`config.mk`:
```
export PLATFORM = asap7
export DESIGN_NAME = ram_arbiter
export DESIGN_NICKNAME = d
export VERILOG_FILES = /design/src/rtl/ram_arbiter_pkg.sv /design/src/rtl/ram_arbiter_rr_arb2.sv /design/src/rtl/ram_arbiter.sv
export SDC_FILE = /design/constraint.sdc
export NUM_CORES = 1
export LEC_CHECK = 0
export BUFFER_PORTS_ARGS = -buffer_cell BUFx2_ASAP7_75t_R
export CAP_MARGIN = 20
export CORE_ASPECT_RATIO = 1.4
export CORE_MARGIN = 3
export CORE_UTILIZATION = 51
export CORNER = BC
export DETAILED_ROUTE_END_ITERATION = 10
export PLACE_DENSITY_LB_ADDON = 0.15
export REMOVE_ABC_BUFFERS = 1
export SLEW_MARGIN = 5
export SYNTH_ARGS = -nofsm -noshare
export SYNTH_HDL_FRONTEND = slang
export SYNTH_SLANG_ARGS = --single-unit
```
`constraint.sdc`:
```
# times in ps, capacitances in fF
create_clock -name clk -period 305 [get_ports clk]
set_input_delay 91.5 -clock clk [delete_from_list [all_inputs] [get_ports clk]]
set_output_delay 91.5 -clock clk [all_outputs]
set_load 3 [all_outputs]
```
`src/rtl/ram_arbiter_pkg.sv`:
```
`default_nettype none
// ============================================================================
// Module : ram_arbiter_pkg
// Brief  : Shared widths, controller state encoding and byte-lane merge.
// Rev    : 1.0  initial release
// ============================================================================
package ram_arbiter_pkg;

  localparam int c_ADDR_W = 18;
  localparam int c_DATA_W = 16;
  localparam int c_LANE_W = c_DATA_W / 2;

  typedef enum logic [2:0] {
    IDLE   = 3'd0,
    RD     = 3'd1,
    RESP   = 3'd2,
    WR     = 3'd3,
    RMW_RD = 3'd4,
    RMW_WR = 3'd5
  } state_t;

  // Replace each enabled lane of old_word with the matching lane of new_word.
  function automatic logic [c_DATA_W-1:0] byte_merge(
    input logic [c_DATA_W-1:0] old_word,
    input logic [c_DATA_W-1:0] new_word,
    input logic [1:0]          be
  );
    logic [c_DATA_W-1:0] merged;
    for (int i = 0; i < 2; i++) begin
      merged[i*c_LANE_W +: c_LANE_W] = be[i] ? new_word[i*c_LANE_W +: c_LANE_W]
                                             : old_word[i*c_LANE_W +: c_LANE_W];
    end
    return merged;
  endfunction

endpackage
`default_nettype wire

```
`src/rtl/ram_arbiter_rr_arb2.sv`:
```
`default_nettype none
// ============================================================================
// Module : rr_arb2
// Brief  : Two-way round-robin picker; pointer moves only on accept.
// Rev    : 1.0  initial release
// ============================================================================
module rr_arb2 (
  input  logic       clk,
  input  logic       rst_n,
  input  logic [1:0] req,
  input  logic       accept,
  output logic [1:0] gnt
);

  // r_last = index of the most recently accepted port; reset to 1 so port 0 wins first.
  logic r_last;

  always_ff @(posedge clk) begin
    if (!rst_n) begin
      r_last <= 1'b1;
    end else if (accept) begin
      r_last <= gnt[1];
    end
  end

  assign gnt[0] = req[0] & (~req[1] |  r_last);
  assign gnt[1] = req[1] & (~req[0] | ~r_last);

endmodule
`default_nettype wire

```
`src/rtl/ram_arbiter.sv`:
```
`default_nettype none
// ============================================================================
// Module : ram_arbiter
// Brief  : Two-port arbiter onto a single-port sync RAM; byte writes via RMW.
// Rev    : 1.0  initial release
// ============================================================================
module ram_arbiter
  import ram_arbiter_pkg::*;
#(
  parameter int ADDR_W = c_ADDR_W,
  parameter int DATA_W = c_DATA_W
) (
  input  logic              clk,
  input  logic              rst_n,
  input  logic              p0_req,
  input  logic              p0_we,
  input  logic [ADDR_W-1:0] p0_addr,
  input  logic [DATA_W-1:0] p0_wdata,
  input  logic [1:0]        p0_be,
  output logic              p0_gnt,
  output logic              p0_ack,
  input  logic              p1_req,
  input  logic              p1_we,
  input  logic [ADDR_W-1:0] p1_addr,
  input  logic [DATA_W-1:0] p1_wdata,
  input  logic [1:0]        p1_be,
  output logic              p1_gnt,
  output logic              p1_ack,
  output logic [DATA_W-1:0] rdata,
  output logic [ADDR_W-1:0] ram_addr,
  output logic [DATA_W-1:0] ram_din,
  output logic              ram_we,
  output logic [1:0]        ram_be,
  input  logic [DATA_W-1:0] ram_dout
);

  state_t            r_state, w_next;
  logic              r_port;
  logic [ADDR_W-1:0] r_addr;
  logic [DATA_W-1:0] r_wdata;
  logic [1:0]        r_be;

  logic [1:0]        w_req, w_gnt;
  logic              w_accept;
  logic              w_sel_we;
  logic [1:0]        w_sel_be;
  logic              w_ram_we, w_ack;

  assign w_req = {p1_req, p0_req} & {2{rst_n && (r_state == IDLE)}};

  rr_arb2 u_rr (
    .clk    (clk),
    .rst_n  (rst_n),
    .req    (w_req),
    .accept (w_accept),
    .gnt    (w_gnt)
  );

  assign w_accept = |w_gnt;
  assign p0_gnt   = w_gnt[0];
  assign p1_gnt   = w_gnt[1];
  assign w_sel_we = w_gnt[1] ? p1_we : p0_we;
  assign w_sel_be = w_gnt[1] ? p1_be : p0_be;

  always_ff @(posedge clk) begin
    if (!rst_n) begin
      r_state <= IDLE;
      r_port  <= 1'b0;
      r_addr  <= '0;
      r_wdata <= '0;
      r_be    <= 2'b00;
    end else begin
      r_state <= w_next;
      if (w_accept) begin
        r_port  <= w_gnt[1];
        r_addr  <= w_gnt[1] ? p1_addr  : p0_addr;
        r_wdata <= w_gnt[1] ? p1_wdata : p0_wdata;
        r_be    <= w_sel_be;
      end
    end
  end

  always_comb begin
    w_next   = r_state;
    w_ram_we = 1'b0;
    w_ack    = 1'b0;
    ram_din  = '0;
    case (r_state)
      IDLE: begin
        if (w_accept) begin
          if (!w_sel_we)                                    w_next = RD;
          else if (w_sel_be == 2'b01 || w_sel_be == 2'b10)  w_next = RMW_RD;
          else                                              w_next = WR;
        end
      end
      RD:     w_next = RESP;
      RESP: begin
        w_ack  = 1'b1;
        w_next = IDLE;
      end
      // Full-word writes and empty (be=00) writes share WR; only the former strobe the RAM.
      WR: begin
        w_ram_we = |r_be;
        ram_din  = r_wdata;
        w_ack    = 1'b1;
        w_next   = IDLE;
      end
      RMW_RD: w_next = RMW_WR;
      RMW_WR: begin
        w_ram_we = 1'b1;
        ram_din  = byte_merge(ram_dout, r_wdata, r_be);
        w_ack    = 1'b1;
        w_next   = IDLE;
      end
      default: w_next = IDLE;
    endcase
  end

  assign ram_addr = r_addr;
  assign ram_be   = 2'b11;
  assign ram_we   = w_ram_we & rst_n;
  assign p0_ack   = w_ack & rst_n & ~r_port;
  assign p1_ack   = w_ack & rst_n &  r_port;
  assign rdata    = ram_dout;

endmodule
`default_nettype wire

```
==> flow_metrics.tcl, run 1 <==
set metrics [dict create \
    status "complete, no violations" \
    synth_cell_types 26 \
    r2r_start "r_state[1]$_SDFFE_PN0P_" \
    post-route-min-period_ps 295 \
    p_int_uw 390 \
    critical_path_class "register to output port" \
    yosysSeqAreaShare_pct 32.0 \
    fmax_mhz 3390 \
    core_um2 69.8 \
    numCtsBuffers 5 \
    diodes 0 \
    area_delta_synth_final_pct 28.3 \
    die_h_um 16.1 \
    hp-class "register to register" \
    clock-sinks 41 \
    num_vias 3247 \
    grt_pass1_wl_um 1700 \
    rsz0062_at_grt "no" \
    avgSynthCellArea_um2 0.116 \
    critPathLaunchType "register" \
    die_area_um2 213 \
    cp_cell_sequence "INVx1 -> OR3x1 -> OAI22x1 -> AO32x1 -> BUFx2" \
    track_usage_pct 6.32 \
    critPathCapture "ram_din[10]" \
    routed_wl_um 1160 \
    drive_above_1_share_pct 55.8 \
    drcViolationCount 0 \
    fillers 432 \
    crit_start "r_state[1]$_SDFFE_PN0P_" \
    wl_per_cell_um 2.25 \
    swShare_pct 33.3 \
    clockBufferDepth 2 \
    worst-endpoint-required_ps 214 \
    die_w_um 13.2 \
    sequentialPowerShare_pct 45.9 \
    synthesis.area_um2 37.4 \
    maxCapViolations 0 \
    ant_nets 0 \
    arrival_ps 204 \
    slew_viol_final 0 \
    root_buffer "BUFx2" \
    h-tree-depth 2 \
    start_util_pct 53.5 \
    initialDrtViolationCount 117 \
    final_util_pct 68.7 \
    clk_pin_slew_worst_paths_ps 30 \
    whs_ps 48.9 \
    floorplan.rows 36 \
    tightest_slew_ps 97.0 \
    setup_tns_ps 0 \
    gp_congestion 0.527 \
    cts_tree "built" \
    setup_violations 0 \
    ys_warn_count 1 \
    hold_viol 0 \
    cp_slowest_cell "DFFHQNx1" \
    ys_seq_elements 41 \
    grt_pass1_vias 3262 \
    io_buffers 148 \
    finalCritPeriodShare_pct 96.8 \
    place_hpwl_um 970 \
    end_kind "output port" \
    skew_ps 4.34 \
    drt-pass1-iter-count 2 \
    max_stage_delay_ps 49 \
    relSlewSlack_pct 69.7 \
    io_pins 151 \
    combPwrFrac_pct 36.3 \
    overflow 0 \
    rrSetupSlack_ps 79 \
    fin_nets 536 \
    worst_r2r_endpoint "r_wdata[8]$_SDFFE_PN0P_" \
    netlist_instances 322 \
    power.switching_uw 194 \
    p_leak_uw 0.0298 \
    grt_start_max_net_pins 46 \
    power_density_nw_per_um2 12200 \
    ff2ff_path_depth 8 \
    cp_max_fo 8 \
    p_clk_share_pct 17.8 \
    vias_per_cell 6.30 \
    insertion_delay_ps 40 \
    ir_drop_v 0.00343 \
]
-- Yosys cell counts, drive strengths merged --
cell | number | area [um^2]
TIEHI | 1 | 0.0437
OAI22 | 2 | 0.292
OR2 | 1 | 0.0875
OAI21 | 3 | 0.350
BUF | 42 | 3.54
AND2 | 37 | 3.82
DFFHQN | 41 | 12.0
OA211 | 38 | 4.43
AOI211 | 1 | 0.175
AND3 | 8 | 0.700
NAND2 | 43 | 3.82
XOR2 | 2 | 0.321
OR3 | 2 | 0.175
AO32 | 17 | 1.98
INV | 42 | 1.87
OA21 | 2 | 0.204
AND4 | 1 | 0.117
AOI21 | 2 | 0.233
AO21 | 37 | 3.24
-- worst min-delay path by stage --
stage                         endpoint                    start  cells past startpoint  slack, ps
4_1_cts        r_state[2]$_SDFFE_PN0P_  r_state[2]$_SDFFE_PN0P_                      1         48
5_1_grt        r_state[2]$_SDFFE_PN0P_  r_state[2]$_SDFFE_PN0P_                      1         52
2_1_floorplan  r_state[2]$_SDFFE_PN0P_  r_state[2]$_SDFFE_PN0P_                      1         44
6_report       r_state[2]$_SDFFE_PN0P_  r_state[2]$_SDFFE_PN0P_                      1         49
3_3_place_gp   r_state[2]$_SDFFE_PN0P_  r_state[2]$_SDFFE_PN0P_                      1         46
3_5_place_dp   r_state[2]$_SDFFE_PN0P_  r_state[2]$_SDFFE_PN0P_                      1         47
-- state kept, by name, summed over array words and instances (netlist names) --
name         count
r_port           1
r_state          3
u_rr.r_last      1
ram_addr        18
r_wdata         16
r_be             2
-- metrics by stage --
stage               setup slack (ps)  cell area, um^2  cells  total power (uW)
CTS                             2.00             47.8    514               586
finish                          9.74             47.9    515               584
floorplan                      -13.9             33.9    281               424
detailed placement              29.0             47.2    506               487
global placement                29.0             47.2    506               485
global route                   0.861             47.9    515               604
-- critical path: cells and delay by family, from the launching register on --
kind | cells | cell delay [ps]
flops | 1 | 49
buf+inv | 2 | 30
simple gates | 1 | 30
compound gates | 2 | 53
-- layout by cell type (no fill, tap or decap), drive strengths merged --
master,count
AO21,37
AO32,17
OAI22,2
OA21,2
AND2,37
AOI21,2
AND4,1
TIEHI,2
DFFHQN,41
OA211,38
BUF,161
XOR2,2
OR2,1
NAND2,43
INV,43
AOI211,1
OR3,2
AND3,8
OAI21,3
-- metal layers --
layer | part of all wire (%) | routed length, um | vias to the layer above | global-route usage [%]
M5 | 18 | 204 | 2 | 6.42
M2 | 25 | 288 | 1595 | 8.78
M1 | - | - | 1307 | -
M6 | 0 | 0 | 0 | 0
M4 | 18 | 206 | 110 | 5.86
M3 | 40 | 461 | 233 | 10.9
M7 | 0 | 0 | - | 0
-- kinds of logic after synthesis --
family | share of synthesized area [%]
compound gates | 29.2
xor+xnor | 0.859
buf+inv | 14.5
flops | 32.0
other cells | 0.117
simple gates | 23.3
-- repair_timing --
action                     CTS  global route
hold buffers                 0             0
setup buffers                0             1
gates resized for setup      0             2
setup endpoints to repair    0            17
-- cell type report --
type	count	area (um^2)	share of cell area [%]
clock buffer	7	0.554	1.16
clock inverter	1	0.0729	0.152
inverter	42	1.87	3.89
multi-input combinational	196	20.0	41.6
sequential	41	12.0	25.0
tap	72	2.10	4.38
tie	2	0.0875	0.183
timing repair buffer	154	11.3	23.6
-- power by group through the flow --
| stage | clock network, uW | registers, uW | logic, uW |
|---|---|---|---|
| final | 104 | 268 | 212 |
| after global routing | 110 | 270 | 224 |
| after CTS | 105 | 268 | 213 |
| after detailed placement | 0 | 275 | 212 |
| after global placement | 0 | 275 | 210 |
| after floorplan | 0 | 273 | 152 |
Power figures use the tool's default switching activity.
==> run 2, diff against run 1 <==
--- a/config.mk
+++ b/config.mk
@@ -9,12 +9,11 @@
 export CAP_MARGIN = 20
 export CORE_ASPECT_RATIO = 1.4
 export CORE_MARGIN = 3
-export CORE_UTILIZATION = 51
+export CORE_UTILIZATION = 32
 export CORNER = BC
 export DETAILED_ROUTE_END_ITERATION = 10
 export PLACE_DENSITY_LB_ADDON = 0.15
 export REMOVE_ABC_BUFFERS = 1
-export SLEW_MARGIN = 5
 export SYNTH_ARGS = -nofsm -noshare
 export SYNTH_HDL_FRONTEND = slang
 export SYNTH_SLANG_ARGS = --single-unit
==> run 2 against run 1 <==
Worst setup slack got worse by 0.77 ps; register-to-register slack worse by 7 ps; critical path type unchanged; critical endpoint is now ram_din[5]; first-iteration DRC count shrank 56%; largest power group unchanged; maximum frequency fell by 0.26%.
==> flow_metrics.tcl, run 2 (synthesis gave the netlist of run 1 again) <==
set metrics [dict create \
    status "complete, no violations" \
    routed_wl_um 1280 \
    place_hpwl_um 1050 \
    finalCritPeriodShare_pct 97.1 \
    grt_pass1_vias 3366 \
    track_usage_pct 5.33 \
    maxCapViolations 0 \
    clk_pin_slew_worst_paths_ps 19 \
    gp_congestion 0.537 \
    initialDrtViolationCount 51 \
    worst-endpoint-required_ps 214 \
    die_area_um2 284 \
    min_path_cells 1 \
    floorplan.rows 46 \
    rrSetupSlack_ps 72 \
    die_w_um 15.1 \
    start_util_pct 33.2 \
    ir_drop_v 0.00269 \
    wl_per_cell_um 2.38 \
    clockBufferDepth 2 \
    hp-class "register to register" \
    cp_slowest_cell "DFFHQNx1" \
    wl_m3_um 537 \
    slew_viol_final 0 \
    overflow 0 \
    numCtsBuffers 5 \
    skew_ps 2.24 \
    fmax_mhz 3380 \
    h-tree-depth 2 \
    io_buffers 148 \
    root_buffer "BUFx4" \
    cp_top_family "compound AO/OA/AOI/OAI gates" \
    cts_tree "built" \
    ant_nets 0 \
    wl_m2_um 327 \
    hold_viol 0 \
    critPathLaunchType "register" \
    area_delta_synth_final_pct 31.5 \
    max_stage_delay_ps 44 \
    relSlewSlack_pct 67.2 \
    r2r_start "r_state[1]$_SDFFE_PN0P_" \
    end_kind "output port" \
    core_um2 113 \
    critical_path_class "register to output port" \
    layout_common_cells "BUFx2, NAND2x1, INVx1" \
    grt_start_max_net_pins 51 \
    clock-sinks 41 \
    p_leak_uw 0.0306 \
    arrival_ps 205 \
    fillers 696 \
    hold_buffers 0 \
    place_area_um2 47.8 \
    final_util_pct 43.6 \
    vias_per_cell 6.09 \
    drt-pass1-iter-count 3 \
    cp_cell_sequence "INVx1 -> OR3x1 -> OAI22x1 -> AO32x1 -> BUFx2" \
    worstHoldStart "r_state[2]$_SDFFE_PN0P_" \
    grt_pass1_wl_um 1830 \
    setup_violations 0 \
    fin_nets 540 \
    worst_r2r_endpoint "r_wdata[11]$_SDFFE_PN0P_" \
    rsz0062_at_grt "no" \
    io_pins 151 \
    total_power_uw 609 \
    diodes 0 \
    power_density_nw_per_um2 12400 \
    drive_above_1_share_pct 56.4 \
    num_vias 3280 \
    ff2ff_path_depth 9 \
    post-route-min-period_ps 296 \
    cp_max_fo 8 \
    die_h_um 18.8 \
    largest_register_ffs 18 \
    final_common_cell "BUFx2" \
    fin_area_um2 49.1 \
    tightest_slew_ps 105 \
    insertion_delay_ps 42 \
    cp_num_buf_inv 2 \
    min_to "r_state[2]$_SDFFE_PN0P_" \
    drcViolationCount 0 \
    routed-wl-m4_um 185 \
]
[run 2: what timing repair did]
item	4_1_cts	5_1_grt
setup buffers	0	5
resized for setup	1	2
pin swaps	0	1
setup endpoints to repair	14	16
[run 2: final cells by class]
cell class              instances  area, um^2  share of cell area (%)
clock buffers                   7       0.700                    1.42
clock inverters                 1      0.0729                   0.148
inverters                      42        1.87                    3.80
multi-input cells             196        20.0                    40.6
flip-flops and latches         41        12.0                    24.4
well taps                      92        2.68                    5.46
tie cells                       2      0.0875                   0.178
repair buffers                158        11.8                    24.0
[run 2: power by group]
part / internal (uW) / switching [uW] / leakage (uW) / total (uW)
logic: 115 / 105 / 0.0234 / 220
registers: 244 / 23.6 / 0.00669 / 268
clock network: 53.2 / 68.7 / 0.000560 / 122
[run 2: worst max path at each step]
stage,startpoint,to,slack (ps),depth (start not counted)
3_3_place_gp,rst_n,p1_ack,28,4
3_5_place_dp,rst_n,p1_ack,28,4
4_1_cts,r_state[0]$_SDFFE_PN0P_,ram_din[7],3,4
5_1_grt,r_state[1]$_SDFFE_PN0P_,ram_din[0],0.5,5
2_1_floorplan,rst_n,r_be[0]$_SDFFE_PN0P_,-14,4
6_report,r_state[1]$_SDFFE_PN0P_,ram_din[5],9,5
[run 2: layer usage]
| layer | track usage [%] | part of all wire (%) | vias up |
|---|---|---|---|
| M5 | 5.39 | 18 | 0 |
| M1 | - | - | 1315 |
| M3 | 9.71 | 42 | 218 |
| M6 | 0 | 0 | 0 |
| M4 | 4.15 | 14 | 115 |
| M7 | 0 | 0 | - |
| M2 | 7.45 | 26 | 1632 |
[run 2: per-stage QoR]
stage               TNS (ps)  cells  setup WS, ps  hold WS (ps)
CTS                        0    534          3.01          48.0
global placement           0    526          28.4          47.4
global route               0    539         0.450          50.0
floorplan               -508    281         -13.9          44.0
detailed placement         0    526          28.3          47.9
finish                     0    539          8.97          48.5
==> run 3, diff against run 2 <==
--- a/config.mk
+++ b/config.mk
@@ -16,4 +16,6 @@
 export REMOVE_ABC_BUFFERS = 1
 export SYNTH_ARGS = -nofsm -noshare
 export SYNTH_HDL_FRONTEND = slang
+export SYNTH_HIERARCHICAL = 1
+export SYNTH_MINIMUM_KEEP_SIZE = 0
 export SYNTH_SLANG_ARGS = --single-unit
==> run 3 against run 2 <==
Die area down 1.1%; critical path type unchanged; clock-buffer cell count unchanged; hold slack better by 3.3 ps; non-clock buffer count up 2; combinational power up 11%; worst setup slack better by 1.3 ps.
==> flow_metrics.tcl, run 3 <==
set metrics [dict create \
    status "complete, no violations" \
    ff2ff_path_depth 8 \
    place_area_um2 47.9 \
    whs_ps 51.9 \
    power_density_nw_per_um2 13000 \
    diodes 0 \
    tightest_slew_ps 70.2 \
    fin_nets 541 \
    largest_register_ffs 18 \
    ant_nets 0 \
    hold_viol 0 \
    root_buffer "BUFx4" \
    worstHoldStart "r_state[0]$_SDFFE_PN0P_" \
    grt_pass1_vias 3153 \
    cp_slowest_cell "DFFHQNx2" \
    relSlewSlack_pct 78.0 \
    fillers 653 \
    ir_drop_v 0.00252 \
    worst-endpoint-required_ps 214 \
    routed-wl-m4_um 206 \
    area_delta_synth_final_pct 33.1 \
    wl_per_cell_um 2.43 \
    synth-async-reset-ratio_pct 0 \
    h-tree-depth 2 \
    rrSetupSlack_ps 65 \
    synth_top_area_share_pct 32.5 \
    cts_tree "built" \
    vias_per_cell 6.24 \
    cp_top_family "flip-flops" \
    num_vias 3364 \
    cp_max_fo 8 \
    skew_ps 1.78 \
    numCtsBuffers 5 \
    overflow 0 \
    avgSynthCellArea_um2 0.115 \
    layout_common_cells "BUFx2, INVx1, AND2x2, DFFHQNx1" \
    maxCapViolations 0 \
    finalCritPeriodShare_pct 96.6 \
    arrival_ps 203 \
    netlist_instances 320 \
    rsz0062_at_grt "no" \
    p_leak_uw 0.0327 \
    post-route-min-period_ps 295 \
    fmax_mhz 3390 \
    crit_start "r_state[1]$_SDFFE_PN0P_" \
    cp_cell_sequence "INVx1 -> OR3x1 -> OAI21x1 -> AO32x1 -> BUFx2" \
    io_pins 151 \
    cp_num_buf_inv 2 \
    start_util_pct 32.8 \
    hold_buffers 0 \
    worst_r2r_endpoint "r_wdata[14]$_SDFFE_PN0P_" \
    grt_start_max_net_pins 44 \
    critical_path_class "register to output port" \
    synth_cell_types 24 \
    synthesis.area_um2 36.7 \
    synth_area_leader_cell "DFFHQNx1" \
    initialDrtViolationCount 59 \
    crit_cells 5 \
    synth_area_leaders "DFFHQNx1, OA211x2, AND2x2, NOR2x1, OR3x1" \
    io_buffers 148 \
    die_area_um2 281 \
    fin_area_um2 48.9 \
    insertion_delay_ps 42 \
    place_hpwl_um 1060 \
    end_kind "output port" \
    final_common_cell "BUFx2" \
    synth_commonest_cells "DFFHQNx1, AND2x2, INVx1" \
    grt_pass1_wl_um 1860 \
    slew_viol_final 0 \
    clock-sinks 41 \
    drt-pass1-iter-count 4 \
    hp-class "register to register" \
    floorplan.rows 46 \
    wl_m3_um 490 \
    drcViolationCount 0 \
    track_usage_pct 5.43 \
    die_w_um 15.1 \
    clk_pin_slew_worst_paths_ps 18 \
    max_stage_delay_ps 52 \
    setup_violations 0 \
    yosysSeqAreaShare_pct 32.5 \
    critPathCapture "ram_din[13]" \
    clockBufferDepth 2 \
    r2r_start "r_state[1]$_SDFFE_PN0P_" \
    ys_seq_elements 41 \
    critPathLaunchType "register" \
    die_h_um 18.7 \
    gp_congestion 0.514 \
    drive_above_1_share_pct 58.4 \
    wl_m2_um 397 \
    synth_flop_cell "DFFHQNx1" \
    core_um2 112 \
    synth_most_common_cell "DFFHQNx1" \
    routed_wl_um 1310 \
    ys_warn_count 33 \
]
-- run 3: changes by cell type after synthesis, moves of 3 or more --
cell     change
AND2x2      +12
AND2x4      -10
AND3x1       -5
AO21x1      -37
BUFx6f       +3
NAND2x1     -39
NOR2x1      +38
OA21x2       +3
OR3x1       +36
-- run 3: layer usage --
layer,part of all wire (%),vias up,global-route usage [%]
M7,0,-,0
M2,30,1714,9.22
M3,37,239,8.47
M4,16,95,4.32
M6,0,0,0
M5,16,0,5.47
M1,-,1316,-
-- run 3: cell families (layout without fill, tap and decap cells) --
family	count (synthesis)	in the layout	synth area share (%)
and+or+nand+nor	125	125	29.9
buffers and inverters	83	209	15.0
AOI/OAI and AO/OA	68	68	21.5
DFF	41	41	32.5
xor gates and xnor gates	2	2	0.873
other	1	2	0.119
-- run 3: layout make-up --
cell class	count	area [um^2]	share of cell area, %
flip-flops and latches	41	12.0	24.5
tie cells	2	0.0875	0.179
well taps	92	2.68	5.49
inverters	42	1.90	3.88
multi-input cells	195	19.2	39.3
repair buffers	160	12.3	25.2
clock buffers	7	0.700	1.43
-- run 3: what timing repair did --
| item | CTS | global route |
|---|---|---|
| gates resized for setup | 1 | 2 |
| setup buffers | 0 | 3 |
| endpoints found under the setup margin | 17 | 16 |
-- run 3: stage by stage --
stage / setup TNS [ps] / util, % / setup slack (ps) / std cells / total power (uW)
final: 0 / 43.6 / 10.2 / 539 / 633
after global routing: 0 / 43.6 / 0.327 / 539 / 657
after CTS: 0 / 43.4 / 0.888 / 536 / 638
after detailed placement: 0 / 42.7 / 25.1 / 529 / 523
after global placement: 0 / 42.7 / 25.5 / 529 / 522
after floorplan: -3553 / - / -101 / 280 / 445
-- run 3: power by group --
part	internal, uW	total, uW	switching [uW]	leakage, uW
logic	137	244	108	0.0254
clock network	51.6	118	66.5	0.000511
registers	247	271	24.2	0.00671
-- run 3: worst min-delay path by stage --
stage                                    endpoint  slack (ps)  cells after the start
after floorplan           r_state[1]$_SDFFE_PN0P_          44                      1
after global placement    r_state[1]$_SDFFE_PN0P_          49                      1
after detailed placement  r_state[1]$_SDFFE_PN0P_          49                      1
after CTS                 r_state[1]$_SDFFE_PN0P_          49                      1
after global routing      r_state[1]$_SDFFE_PN0P_          55                      1
final                     r_state[1]$_SDFFE_PN0P_          52                      1
